Note: the PDK is modified. The flow below ran on ASAP7 with modified .lib files, in which the cells' delays, pin capacitances and power were randomly rescaled. The results are therefore not those of the original ASAP7. The other PDK files (.lef, .gds, wire RC) are unchanged.

[config.mk]
export PLATFORM = asap7
export DESIGN_NAME = mem_arbiter
export DESIGN_NICKNAME = d
export VERILOG_FILES = /design/src/rtl/lc3b_types.sv /design/src/rtl/mem_arb_mux.sv /design/src/rtl/mem_arbiter.sv
export SDC_FILE = /design/constraint.sdc
export NUM_CORES = 1
export LEC_CHECK = 0
export BUFFER_PORTS_ARGS = -buffer_cell BUFx4_ASAP7_75t_R
export CAP_MARGIN = 20
export CORE_ASPECT_RATIO = 1.5
export CORE_MARGIN = 1
export CORE_UTILIZATION = 34
export CORNER = TC
export DETAILED_ROUTE_END_ITERATION = 6
export GPL_TIMING_DRIVEN = 0
export HOLD_SLACK_MARGIN = 2.0
export PLACE_DENSITY = 0.88
export SETUP_SLACK_MARGIN = 40.0
export SYNTH_ARGS = -nofsm -noshare
export SYNTH_HDL_FRONTEND = slang
export SYNTH_SLANG_ARGS = --single-unit
export TC_NLDM_LIB_FILES = /design/modified/asap7sc7p5t_AO_RVT_TT_nldm_211120.lib /design/modified/asap7sc7p5t_INVBUF_RVT_TT_nldm_220122.lib /design/modified/asap7sc7p5t_OA_RVT_TT_nldm_211120.lib /design/modified/asap7sc7p5t_SIMPLE_RVT_TT_nldm_211120.lib /design/modified/asap7sc7p5t_SEQ_RVT_TT_nldm_220123.lib
[constraint.sdc]
# times in ps, capacitances in fF
create_clock -name clk -period 610 [get_ports clk]
set_input_delay 122 -clock clk [delete_from_list [all_inputs] [get_ports clk]]
set_output_delay 122 -clock clk [all_outputs]
set_load 5 [all_outputs]
[src/rtl/lc3b_types.sv]
// LC-3b shared types: memory words, write masks and the
// memory arbiter's state, grant and request bundle.
package lc3b_types;

  typedef logic [15:0] lc3b_word;
  typedef logic [1:0]  lc3b_mem_wmask;

  typedef enum logic [1:0] {
    S_IDLE,
    S_SERVE_I,
    S_SERVE_D,
    S_RELEASE
  } lc3b_arb_state;

  typedef enum logic {
    ARB_I,
    ARB_D
  } lc3b_arb_grant;

  typedef struct packed {
    logic          read;
    logic          write;
    lc3b_word      address;
    lc3b_word      wdata;
    lc3b_mem_wmask byte_enable;
  } lc3b_mem_req_t;

  localparam lc3b_mem_wmask MASK_ALL = 2'b11;

endpackage

[src/rtl/mem_arb_mux.sv]
// 2:1 steering of a memory request bundle by grant; idle
// output is a quiet port with a full byte mask.
module mem_arb_mux
  import lc3b_types::*;
(
  input  lc3b_mem_req_t i_req,
  input  lc3b_mem_req_t d_req,
  input  lc3b_arb_grant grant,
  input  logic          en,
  output lc3b_mem_req_t mem_req
);

  lc3b_mem_req_t sel;

  assign sel = (grant == ARB_I) ? i_req : d_req;

  always_comb begin
    mem_req             = '0;
    mem_req.byte_enable = MASK_ALL;
    if (en) begin
      mem_req = sel;
      // read+write together is illegal; the write wins
      mem_req.read = sel.read & ~sel.write;
    end
  end

endmodule

[src/rtl/mem_arbiter.sv]
// I/D memory port arbiter, one transaction in flight.
// Define MEM_ARB_RR_EN for round-robin tie breaking.
module mem_arbiter
  import lc3b_types::*;
#(
  parameter int STARVE_LIMIT = 4
) (
  input  logic          clk,
  input  logic          rst,
  input  logic          i_read,
  input  logic          i_write,
  input  lc3b_word      i_address,
  input  lc3b_word      i_wdata,
  input  lc3b_mem_wmask i_byte_enable,
  output lc3b_word      i_rdata,
  output logic          i_resp,
  input  logic          d_read,
  input  logic          d_write,
  input  lc3b_word      d_address,
  input  lc3b_word      d_wdata,
  input  lc3b_mem_wmask d_byte_enable,
  output lc3b_word      d_rdata,
  output logic          d_resp,
  output logic          mem_read,
  output logic          mem_write,
  output lc3b_word      mem_address,
  output lc3b_word      mem_wdata,
  output lc3b_mem_wmask mem_byte_enable,
  input  lc3b_word      mem_rdata,
  input  logic          mem_resp,
  output logic          busy
);

  lc3b_arb_state state, state_d;
  lc3b_arb_grant grant;
  lc3b_mem_req_t i_req, d_req, m_req;
  logic req_i, req_d, tie, tie_to_i;
  logic grant_i, grant_d, serve;

  assign req_i = i_read | i_write;
  assign req_d = d_read | d_write;
  assign tie   = req_i & req_d;

`ifdef MEM_ARB_RR_EN
  lc3b_arb_grant last_grant;

  assign tie_to_i = (last_grant == ARB_D);

  always_ff @(posedge clk) begin
    if (rst)          last_grant <= ARB_D;
    else if (grant_i) last_grant <= ARB_I;
    else if (grant_d) last_grant <= ARB_D;
  end
`else
  localparam int CW = $clog2(STARVE_LIMIT + 1);
  localparam logic [CW-1:0] LIM = CW'(STARVE_LIMIT);

  logic [CW-1:0] starve_cnt;

  assign tie_to_i = (starve_cnt == LIM);

  always_ff @(posedge clk) begin
    if (rst)
      starve_cnt <= '0;
    else if (grant_i)
      starve_cnt <= '0;
    else if (grant_d && tie && starve_cnt != LIM)
      starve_cnt <= starve_cnt + 1'b1;
  end
`endif

  always_ff @(posedge clk) begin
    if (rst) state <= S_IDLE;
    else     state <= state_d;
  end

  always_comb begin
    state_d = state;
    grant_i = 1'b0;
    grant_d = 1'b0;
    unique case (state)
      S_IDLE: begin
        grant_i = req_i & (~req_d | tie_to_i);
        grant_d = req_d & ~grant_i;
        if (grant_i)      state_d = S_SERVE_I;
        else if (grant_d) state_d = S_SERVE_D;
      end
      S_SERVE_I,
      S_SERVE_D: if (mem_resp) state_d = S_RELEASE;
      S_RELEASE: state_d = S_IDLE;
    endcase
  end

  assign serve = (state == S_SERVE_I) |
                 (state == S_SERVE_D);
  assign grant = (state == S_SERVE_I) ? ARB_I : ARB_D;

  assign i_req = '{read: i_read, write: i_write,
                   address: i_address, wdata: i_wdata,
                   byte_enable: i_byte_enable};
  assign d_req = '{read: d_read, write: d_write,
                   address: d_address, wdata: d_wdata,
                   byte_enable: d_byte_enable};

  mem_arb_mux u_mux (
    .i_req   (i_req),
    .d_req   (d_req),
    .grant   (grant),
    .en      (serve),
    .mem_req (m_req)
  );

  assign mem_read        = m_req.read;
  assign mem_write       = m_req.write;
  assign mem_address     = m_req.address;
  assign mem_wdata       = m_req.wdata;
  assign mem_byte_enable = m_req.byte_enable;

  assign busy    = serve;
  assign i_resp  = (state == S_SERVE_I) & mem_resp;
  assign d_resp  = (state == S_SERVE_D) & mem_resp;
  assign i_rdata = mem_rdata;
  assign d_rdata = mem_rdata;

  always_ff @(posedge clk) begin
    if (!rst) begin
      assert (!(i_read && i_write))
        else $warning("mem_arbiter: i_read and i_write both high");
      assert (!(d_read && d_write))
        else $warning("mem_arbiter: d_read and d_write both high");
    end
  end

endmodule

[asap7_excerpts/config.mk]
# From asap7/config.mk (excerpt)
# A value set with ?= is a default, which the design's own settings replace.
export DONT_USE_CELLS          = *x1p*_ASAP7* *xp*_ASAP7*
export DONT_USE_CELLS          += SDF* ICG*
export IO_PLACER_H             ?= M4
export IO_PLACER_V             ?= M5
export PLACE_DENSITY ?= 0.60
export MIN_ROUTING_LAYER       ?= M2
export MIN_CLK_ROUTING_LAYER   ?= M4
export MAX_ROUTING_LAYER       ?= M7
[asap7_excerpts/tech.lef]
# From asap7/lef/asap7_tech_1x_201209.lef (excerpt)
LAYER M1
  TYPE ROUTING ;
  DIRECTION VERTICAL ;
  PITCH 0.036 ;
  WIDTH 0.018 ;
END M1
LAYER M2
  TYPE ROUTING ;
  DIRECTION HORIZONTAL ;
  WIDTH 0.018 ;
  PITCH 0.045 0.036 ;
END M2
LAYER M3
  TYPE ROUTING ;
  DIRECTION VERTICAL ;
  PITCH 0.036 ;
  WIDTH 0.018 ;
END M3
LAYER M4
  TYPE ROUTING ;
  DIRECTION HORIZONTAL ;
  PITCH 0.048 ;
  WIDTH 0.024 ;
END M4
LAYER M5
  TYPE ROUTING ;
  DIRECTION VERTICAL ;
  PITCH 0.048 ;
  WIDTH 0.024 ;
END M5
LAYER M6
  TYPE ROUTING ;
  DIRECTION HORIZONTAL ;
  PITCH 0.064 ;
  WIDTH 0.032 ;
END M6
LAYER M7
  TYPE ROUTING ;
  DIRECTION VERTICAL ;
  PITCH 0.064 ;
  WIDTH 0.032 ;
  TYPE ROUTING ;
  DIRECTION VERTICAL ;
END M7
# From asap7/lef/asap7sc7p5t_28_R_1x_220121a.lef (excerpt)
SITE asap7sc7p5t
  CLASS CORE ;
  SIZE 0.054 BY 0.270 ;
END asap7sc7p5t
[asap7_excerpts/setRC.tcl]
# From asap7/setRC.tcl (excerpt)
# kohm/um and fF/um, for estimates until the routed wires are extracted.
set_layer_rc -layer M2 -resistance 4.62311E-02 -capacitance 1.84542E-01
set_layer_rc -layer M3 -resistance 3.63251E-02 -capacitance 1.53955E-01
set_layer_rc -layer M4 -resistance 2.03083E-02 -capacitance 1.89434E-01
set_layer_rc -layer M5 -resistance 1.93005E-02 -capacitance 1.71593E-01
set_layer_rc -layer M6 -resistance 1.18619E-02 -capacitance 1.76146E-01
set_layer_rc -layer M7 -resistance 1.25311E-02 -capacitance 1.47030E-01
set_wire_rc -signal -resistance 3.23151E-02 -capacitance 1.73323E-01
set_wire_rc -clock -resistance 5.13971E-02 -capacitance 1.44549E-01
[asap7_excerpts/modified/cells.lib]
/* Modified .lib (not the original ASAP7 values) */
/* Excerpt of the modified library that the flow read. Cells: for some kinds of gate, the type with
   the most instances after synthesis. Some cells of the worst setup path after layout are included.
   Delay tables are given for some arcs of that path, cut to the rows and columns near its slews and
   loads. Of an arc's conditions, only those that set its delay on the path are kept. Further tables
   are examples, with their first few index points only. All files have the units and conditions of
   the first. Other cells, attributes and tables are omitted. */
/* /design/modified/asap7sc7p5t_AO_RVT_TT_nldm_211120.lib (modified) */
library (asap7sc7p5t_AO_RVT_TT_nldm_211120) {
  delay_model : table_lookup;
  capacitive_load_unit (1,ff);
  leakage_power_unit : "1pW";
  time_unit : "1ps";
  voltage_unit : "1V";
  nom_voltage : 0.7;
  lu_table_template (delay_template_7x7_x1) {
    variable_1 : input_net_transition;
    variable_2 : total_output_net_capacitance;
  }
  power_lut_template (power_template_7x7_x1) {
    variable_1 : input_transition_time;
    variable_2 : total_output_net_capacitance;
  }
  cell (AO22x2_ASAP7_75t_R) {
    area : 0.1458;
    leakage_power () {
      value : 123.467;
    }
    pin (Y) {
      direction : output;
      function : "(A1 * A2) + (B1 * B2)";
      timing () {
        related_pin : "B1";
        timing_sense : positive_unate;
        timing_type : combinational;
        when : "(!A1 * A2 * B2)";
        cell_fall (delay_template_7x7_x1) {
          index_1 ("10, 20, 40");
          index_2 ("1.44, 2.88");
          values ( \
            "41.708, 46.9947", \
            "46.1575, 51.4658", \
            "56.2242, 61.5579" \
          );
        }
      }
      internal_power () {
        related_pin : "B2";
        when : "(!A1 * !A2 * B1)";
        rise_power (power_template_7x7_x1) {
          index_1 ("5, 10, 20");
          index_2 ("1.44, 2.88");
          values ( \
            "0.231577, 0.242894", \
            "0.226177, 0.236727", \
            "0.213671, 0.22398" \
          );
        }
      }
    }
    pin (A1) {
      direction : input;
      capacitance : 0.535704;
    }
    pin (A2) {
      direction : input;
      capacitance : 0.586612;
    }
    pin (B1) {
      direction : input;
      capacitance : 0.573414;
    }
    pin (B2) {
      direction : input;
      capacitance : 0.614136;
    }
  }
}
/* /design/modified/asap7sc7p5t_INVBUF_RVT_TT_nldm_220122.lib (modified) */
library (asap7sc7p5t_INVBUF_RVT_TT_nldm_211120) {
  lu_table_template (delay_template_7x7_x1) {
    variable_1 : input_net_transition;
    variable_2 : total_output_net_capacitance;
  }
  power_lut_template (power_template_7x7_x1) {
    variable_1 : input_transition_time;
    variable_2 : total_output_net_capacitance;
  }
  cell (BUFx2_ASAP7_75t_R) {
    area : 0.0729;
    leakage_power () {
      value : 84.5841;
    }
    pin (Y) {
      direction : output;
      function : "A";
      internal_power () {
        related_pin : "A";
        rise_power (power_template_7x7_x1) {
          index_1 ("5, 10");
          index_2 ("1.44, 2.88");
          values ( \
            "0.257214, 0.269514", \
            "0.251819, 0.263098" \
          );
        }
      }
    }
    pin (A) {
      direction : input;
      capacitance : 0.630449;
    }
  }
  cell (BUFx4_ASAP7_75t_R) {
    area : 0.10206;
    pin (Y) {
      direction : output;
      function : "A";
      timing () {
        related_pin : "A";
        timing_sense : positive_unate;
        timing_type : combinational;
        cell_fall (delay_template_7x7_x1) {
          index_1 ("5, 10, 20, 40");
          index_2 ("2.88, 5.76");
          values ( \
            "45.3853, 51.6936", \
            "48.2568, 54.5284", \
            "54.4474, 60.7406", \
            "67.3171, 73.6025" \
          );
        }
      }
    }
    pin (A) {
      direction : input;
      capacitance : 0.635726;
    }
  }
  cell (BUFx6f_ASAP7_75t_R) {
    area : 0.1458;
    pin (Y) {
      direction : output;
      function : "A";
      timing () {
        related_pin : "A";
        timing_sense : positive_unate;
        timing_type : combinational;
        cell_fall (delay_template_7x7_x1) {
          index_1 ("10, 20, 40, 80");
          index_2 ("5.76, 11.52");
          values ( \
            "34.4896, 41.0072", \
            "40.6185, 47.1368", \
            "51.212, 57.9567", \
            "65.936, 72.9622" \
          );
        }
      }
    }
    pin (A) {
      direction : input;
      capacitance : 1.41939;
    }
  }
  cell (INVx1_ASAP7_75t_R) {
    area : 0.04374;
    leakage_power () {
      value : 30.6953;
    }
    pin (Y) {
      direction : output;
      function : "!A";
    }
    pin (A) {
      direction : input;
      capacitance : 0.626127;
    }
  }
  cell (INVx4_ASAP7_75t_R) {
    area : 0.08748;
    pin (Y) {
      direction : output;
      function : "!A";
      timing () {
        related_pin : "A";
        timing_sense : negative_unate;
        timing_type : combinational;
        cell_fall (delay_template_7x7_x1) {
          index_1 ("80, 160");
          index_2 ("2.88, 5.76");
          values ( \
            "23.6189, 32.9561", \
            "30.4889, 43.2674" \
          );
        }
      }
    }
    pin (A) {
      direction : input;
      capacitance : 2.35981;
    }
  }
}
/* /design/modified/asap7sc7p5t_OA_RVT_TT_nldm_211120.lib (modified) */
library (asap7sc7p5t_OA_RVT_TT_nldm_211120) {
  lu_table_template (delay_template_7x7_x1) {
    variable_1 : input_net_transition;
    variable_2 : total_output_net_capacitance;
  }
  cell (OA21x2_ASAP7_75t_R) {
    area : 0.10206;
    leakage_power () {
      value : 117.363;
    }
    pin (Y) {
      direction : output;
      function : "(A1 * B) + (A2 * B)";
      timing () {
        related_pin : "A1";
        timing_sense : positive_unate;
        timing_type : combinational;
        cell_rise (delay_template_7x7_x1) {
          index_1 ("5, 10, 20");
          index_2 ("1.44, 2.88");
          values ( \
            "36.18, 42.5058", \
            "38.7888, 45.1103", \
            "44.4668, 50.6924" \
          );
        }
      }
    }
    pin (A1) {
      direction : input;
      capacitance : 0.604606;
    }
    pin (A2) {
      direction : input;
      capacitance : 0.637531;
    }
    pin (B) {
      direction : input;
      capacitance : 0.624193;
    }
  }
}
/* /design/modified/asap7sc7p5t_SIMPLE_RVT_TT_nldm_211120.lib (modified) */
library (asap7sc7p5t_SIMPLE_RVT_TT_nldm_211120) {
  lu_table_template (delay_template_7x7_x1) {
    variable_1 : input_net_transition;
    variable_2 : total_output_net_capacitance;
  }
  cell (AND2x4_ASAP7_75t_R) {
    area : 0.1458;
    leakage_power () {
      value : 161.769;
    }
    pin (Y) {
      direction : output;
      function : "(A * B)";
      timing () {
        related_pin : "A";
        timing_sense : positive_unate;
        timing_type : combinational;
        cell_fall (delay_template_7x7_x1) {
          index_1 ("20, 40, 80");
          index_2 ("2.88, 5.76, 11.52");
          values ( \
            "39.3515, 44.2893, 52.6444", \
            "49.9985, 54.9326, 63.4394", \
            "65.1278, 70.5876, 79.4102" \
          );
        }
      }
    }
    pin (A) {
      direction : input;
      capacitance : 1.37058;
    }
    pin (B) {
      direction : input;
      capacitance : 1.3218;
    }
  }
  cell (NAND2x1_ASAP7_75t_R) {
    area : 0.08748;
    leakage_power () {
      value : 91.2355;
    }
    pin (Y) {
      direction : output;
      function : "(!A) + (!B)";
      timing () {
        related_pin : "A";
        timing_sense : negative_unate;
        timing_type : combinational;
        cell_rise (delay_template_7x7_x1) {
          index_1 ("5, 10");
          index_2 ("0.72, 1.44");
          values ( \
            "10.4809, 13.4747", \
            "12.2134, 15.3055" \
          );
        }
      }
    }
    pin (A) {
      direction : input;
      capacitance : 0.970379;
    }
    pin (B) {
      direction : input;
      capacitance : 0.970524;
    }
  }
  cell (NOR2x1_ASAP7_75t_R) {
    area : 0.08748;
    leakage_power () {
      value : 46.7758;
    }
    pin (Y) {
      direction : output;
      function : "(!A * !B)";
      timing () {
        related_pin : "A";
        timing_sense : negative_unate;
        timing_type : combinational;
        cell_rise (delay_template_7x7_x1) {
          index_1 ("5, 10");
          index_2 ("0.72, 1.44");
          values ( \
            "10.7305, 13.9744", \
            "12.469, 15.7384" \
          );
        }
      }
    }
    pin (A) {
      direction : input;
      capacitance : 0.971319;
    }
    pin (B) {
      direction : input;
      capacitance : 0.986665;
    }
  }
  cell (OR2x2_ASAP7_75t_R) {
    area : 0.08748;
    leakage_power () {
      value : 88.6097;
    }
    pin (Y) {
      direction : output;
      function : "(A) + (B)";
      timing () {
        related_pin : "A";
        timing_sense : positive_unate;
        timing_type : combinational;
        cell_rise (delay_template_7x7_x1) {
          index_1 ("5, 10, 20");
          index_2 ("1.44, 2.88");
          values ( \
            "25.2316, 29.8324", \
            "27.6375, 32.26", \
            "32.2296, 36.7925" \
          );
        }
      }
    }
    pin (A) {
      direction : input;
      capacitance : 0.689135;
    }
    pin (B) {
      direction : input;
      capacitance : 0.708239;
    }
  }
}
/* /design/modified/asap7sc7p5t_SEQ_RVT_TT_nldm_220123.lib (modified) */
library (asap7sc7p5t_SEQ_RVT_TT_nldm_220123) {
  lu_table_template (delay_template_7x7) {
    variable_1 : input_net_transition;
    variable_2 : total_output_net_capacitance;
  }
  power_lut_template (passive_power_template_7x1) {
    variable_1 : input_transition_time;
  }
  cell (DFFHQNx1_ASAP7_75t_R) {
    area : 0.2916;
    leakage_power () {
      value : 186.087;
    }
    pin (QN) {
      direction : output;
      function : "IQN";
      timing () {
        related_pin : "CLK";
        timing_sense : non_unate;
        timing_type : rising_edge;
        cell_rise (delay_template_7x7) {
          index_1 ("10, 20, 40");
          index_2 ("5.76, 11.52");
          values ( \
            "85.9436, 113.124", \
            "89.6925, 116.872", \
            "95.9076, 123.103" \
          );
        }
      }
    }
    pin (CLK) {
      direction : input;
      capacitance : 0.436757;
      internal_power () {
        when : "(!D * !QN)";
        fall_power (passive_power_template_7x1) {
          index_1 ("5, 10, 20");
          values ( \
            "0.745988, 0.741527, 0.733858" \
          );
        }
      }
    }
    pin (D) {
      direction : input;
      capacitance : 0.514116;
    }
    ff (IQN,IQNN) {
      clocked_on : "CLK";
      next_state : "!D";
    }
  }
}
# results with the modified .lib
[Cells and area after synthesis, for the excerpt's cell types]
Instances and area
  BUFx2: count 35, total area 2.552 um^2
  AO22x2: count 17, total area 2.479 um^2
  INVx1: count 10, total area 0.437 um^2
  DFFHQNx1: count 5, total area 1.458 um^2
  OR2x2: count 5, total area 0.437 um^2
  AND2x4: count 3, total area 0.437 um^2
  BUFx6f: count 3, total area 0.437 um^2
  OA21x2: count 3, total area 0.306 um^2
  NAND2x1: count 2, total area 0.175 um^2
  NOR2x1: count 2, total area 0.175 um^2
  INVx4: count 1, total area 0.087 um^2
  types not in the excerpt (13): count 36, total area 4.243 um^2
  total: count 122, total area 13.224 um^2

[Worst setup path after layout, arc by arc]
Loads are pin plus wire capacitance. Wire resistance can move a delay away from a plain table lookup.
Start of the path
  path kind: register to output
  launch clock arrival: 68.6 ps
Arc by arc
  DFFHQNx1: timing arc CLK -> QN, edge in and out rise -> rise, input wire delay 0.0 ps, input slew 22.4 ps, load 7.15 fF, arc delay 96.7 ps
  INVx4: timing arc A -> Y, edge in and out rise -> fall, input wire delay 0.5 ps, input slew 85.8 ps, load 3.02 fF, arc delay 24.5 ps
  AND2x4: timing arc A -> Y, edge in and out fall -> fall, input wire delay 0.2 ps, input slew 29.9 ps, load 2.17 fF, arc delay 43.3 ps
  BUFx6f: timing arc A -> Y, edge in and out fall -> fall, input wire delay 0.2 ps, input slew 16.6 ps, load 7.70 fF, arc delay 40.4 ps
  BUFx6f: timing arc A -> Y, edge in and out fall -> fall, input wire delay 0.8 ps, input slew 24.1 ps, load 7.78 fF, arc delay 44.5 ps
  AO22x2: timing arc B1 -> Y, edge in and out fall -> fall, input wire delay 1.2 ps, input slew 25.3 ps, load 0.73 fF, arc delay 46.2 ps
  BUFx4: timing arc A -> Y, edge in and out fall -> fall, input wire delay 0.1 ps, input slew 14.2 ps, load 5.49 fF, arc delay 56.3 ps
End of the path
  data arrival time: 424.2 ps
  data required time: 488.0 ps
  setup slack: 63.8 ps

# results with the modified .lib
==> summary.md <==
| Metric | Value |
|---|---|
| Endpoints failing setup | 0 |
| Synth Area per Inst | ~0.11 sq um |
| Pins Over Slew Limit | 0 |
| H-tree depth | 1 |
| Vias per cell | ~5.6 |
| Seq/Total Area, Yosys | 11.0% |
| Post-Syn Area | 13.2 sq um |
| Ratio of cells with drive above 1 in the final layout | approximately 82% |
| Crit end category | output port |
| Die Y | between 9 and 10 um |
| Wire length on M2 | roughly 180 um |
| Std-Cell Rows | 27 |
| Final instance area | approximately 30 sq um |
| Residual DRC count | 0 |
| TritonCTS clock tree | built |
| Actual slew at the worst max-slew pin | approximately 86 ps |
| ANT cells | 0 |
| RR Startpoint | state[0]$_SDFFE_PP0P_ |
| DR vias | roughly 1800 |
| Final Core Density | roughly four fifths |
| Average wire per standard cell | between 1.5 and 2 um |
| Hold Slack | just under 90 ps |
| Worst vdd ir | ~1.6 mV |
| Worst setup SP type | register |
| Routed length on M4 | around 110 um |
| Status | complete, no violations |
| Nets@finish | about 360 |
| Max frequency | around 1800 MHz |
| Root buffer selected by CTS | BUFx2 |
| Starting Density | about 36% |
| Post-layout min period | 546 ps |
| CTS resizes | 0 |
| FF+latch count, synth | 5 |
| FILL cells | between 200 and 250 |
| Worst relative slew slack | between 70% and 80% |
| Postcts setup bufs | 0 |
| Critical Path Fanout Max | 10 |
| Post-Route WL | approximately 590 um |
| Final count of hold timing violations | 0 |
| Sequential cell area | ~1.5 sq um |
| Required @ worst endpoint | approximately 490 ps |
| Pwr per Cell Area | just under 5000 nW/um^2 |
| Synth Warn # | 1 |
| Total core area | ~37 sq um |
| CTS buffer count | 3 |
| Clock latency on the worst-skew pair | ~69 ps |
| Skew final | 3.69 ps |
| DR iter-0 viols | 19 |
| GR Overflow Total | 0 |
| Crit Path Class | register to output port |
| IO buf count | approximately 150 |
| First-pass GRT wire length | ~860 um |
| Vias in the first global route | approximately 1800 |
| Worst min path class | primary input to register |
| Fin crit share | between 80% and 90% |
| RSZ-0062 raised after global routing | no |
| Total of max-cap violations | 0 |
| Multi-input logic area | approximately 8.1 sq um |
| Die Wd | between 7 and 8 um |
| Setup TNS | 0 ps |
| Crit path from | state[0]$_SDFFE_PP0P_ |
| Sink Count | 5 |
| Crit path DAT | 424 ps |
| Pre-Repair DR Iteration Count | 2 |
| Hold_sp | rst |
| Die area | approximately 70 sq um |
| Ports | about 160 |
| Syn_nets | 213 |
| Post-route ant nets | 0 |
| Reg clk slew, reported paths | about 22 ps |
| Routability cong. | 0.522 |
| Largest net degree at the start of global routing | 11 |
| Placement Cell Area | approximately 30 sq um |
| DR WL M3 | 240 um |
| Cell variety after synth | 24 |
| Hold-fix buffers, CTS | 0 |
| Syn Inst Count | about 120 |
| DP Wirelength | about 540 um |
| P_leak | ~19 nW |
| Clk buf depth | 2 |
| Overall Global Routing Usage | about a tenth |
| Layout area overhead | 126% |
kinds of logic (layout without fill, tap and decap cells):
family	Yosys count	after routing	synth area share, %
AOI/OAI and AO/OA	47	47	46.9
buffers and inverters	51	200	27.7
DFF	5	5	11.0
and+or+nand+nor	19	19	14.4
state kept, by name, summed over array words and instances, names as in the netlist:
| name | flops |
|---|---|
| starve_cnt | 3 |
| state | 2 |
where the power goes:
| group | switching (W) | internal (W) |
|---|---|---|
| clock network | 0.00000428 | 0.00000755 |
| registers | 0.00000209 | 0.0000145 |
| logic | 0.0000457 | 0.0000717 |
cells in the mapped netlist, drive strengths merged:
cell / instances / area share, %
BUF: 39 / 23
AO22: 33 / 35
INV: 12 / 4.4
DFFHQN: 5 / 11
OR2: 5 / 3.3
AND2: 3 / 3.3
AND3: 3 / 2.0
AO21: 3 / 2.0
OA21: 3 / 2.3
AND4: 2 / 1.5
AO33: 2 / 2.2
AOI22: 2 / 2.2
NAND2: 2 / 1.3
NOR2: 2 / 1.3
OA211: 2 / 1.8
AOI21: 1 / 0.88
OAI21: 1 / 0.88
OR4: 1 / 0.77
OR5: 1 / 0.88
cell usage in the layout (no fill, tap or decap), types with 3 or more instances in the layout:
master	instances
BUFx2	38
AO21x1	3
AO22x2	17
DFFHQNx1	5
BUFx6f	3
AND2x4	3
OR2x2	5
INVx1	11
OA21x2	3
BUFx4	145
AO22x1	16
AND3x1	3
critical path: stages, from the launching register on:
cell      delay [ps]
DFFHQNx1          97
INVx4             25
AND2x4            43
BUFx6f            40
BUFx6f            45
AO22x2            46
BUFx4             56
area by class of cell:
class	instances	share of cell area, %
Inverter	12	1.95
Clock buffer	3	0.732
Multi-Input combinational cell	66	27.1
Timing Repair Buffer	145	49.6
Sequential cell	5	4.88
Clock inverter	1	0.146
Tap cell	54	5.27
Buffer	39	10.3
final timing paths:
kind              slack, ps                         end  cells after the start
setup / recovery         64             mem_address[11]                      6
hold / removal           88  starve_cnt[1]$_SDFFE_PP0P_                      2
setup reg to reg        304  starve_cnt[2]$_SDFFE_PP0P_                      4
hold reg to reg         104  starve_cnt[1]$_SDFFE_PP0P_                      2
layer usage:
metal	vias up	GRT usage [%]	part of all wire, %
M3	187	18.6	41
M7	-	0	0
M6	0	0	0
M5	0	5.45	10
M1	714	-	-
M2	861	18.6	31
M4	71	7.04	18
through the flow:
step / cells / power (W) / setup WS (ps)
after detailed placement: 321 / 0.000135 / 141
after floorplan: 122 / 0.0000790 / 196
after global routing: 325 / 0.000149 / 50.5
final: 325 / 0.000146 / 63.8
after global placement: 321 / 0.000135 / 142
after CTS: 325 / 0.000147 / 62.3
No activity file was read; power rests on OpenSTA's default activity.
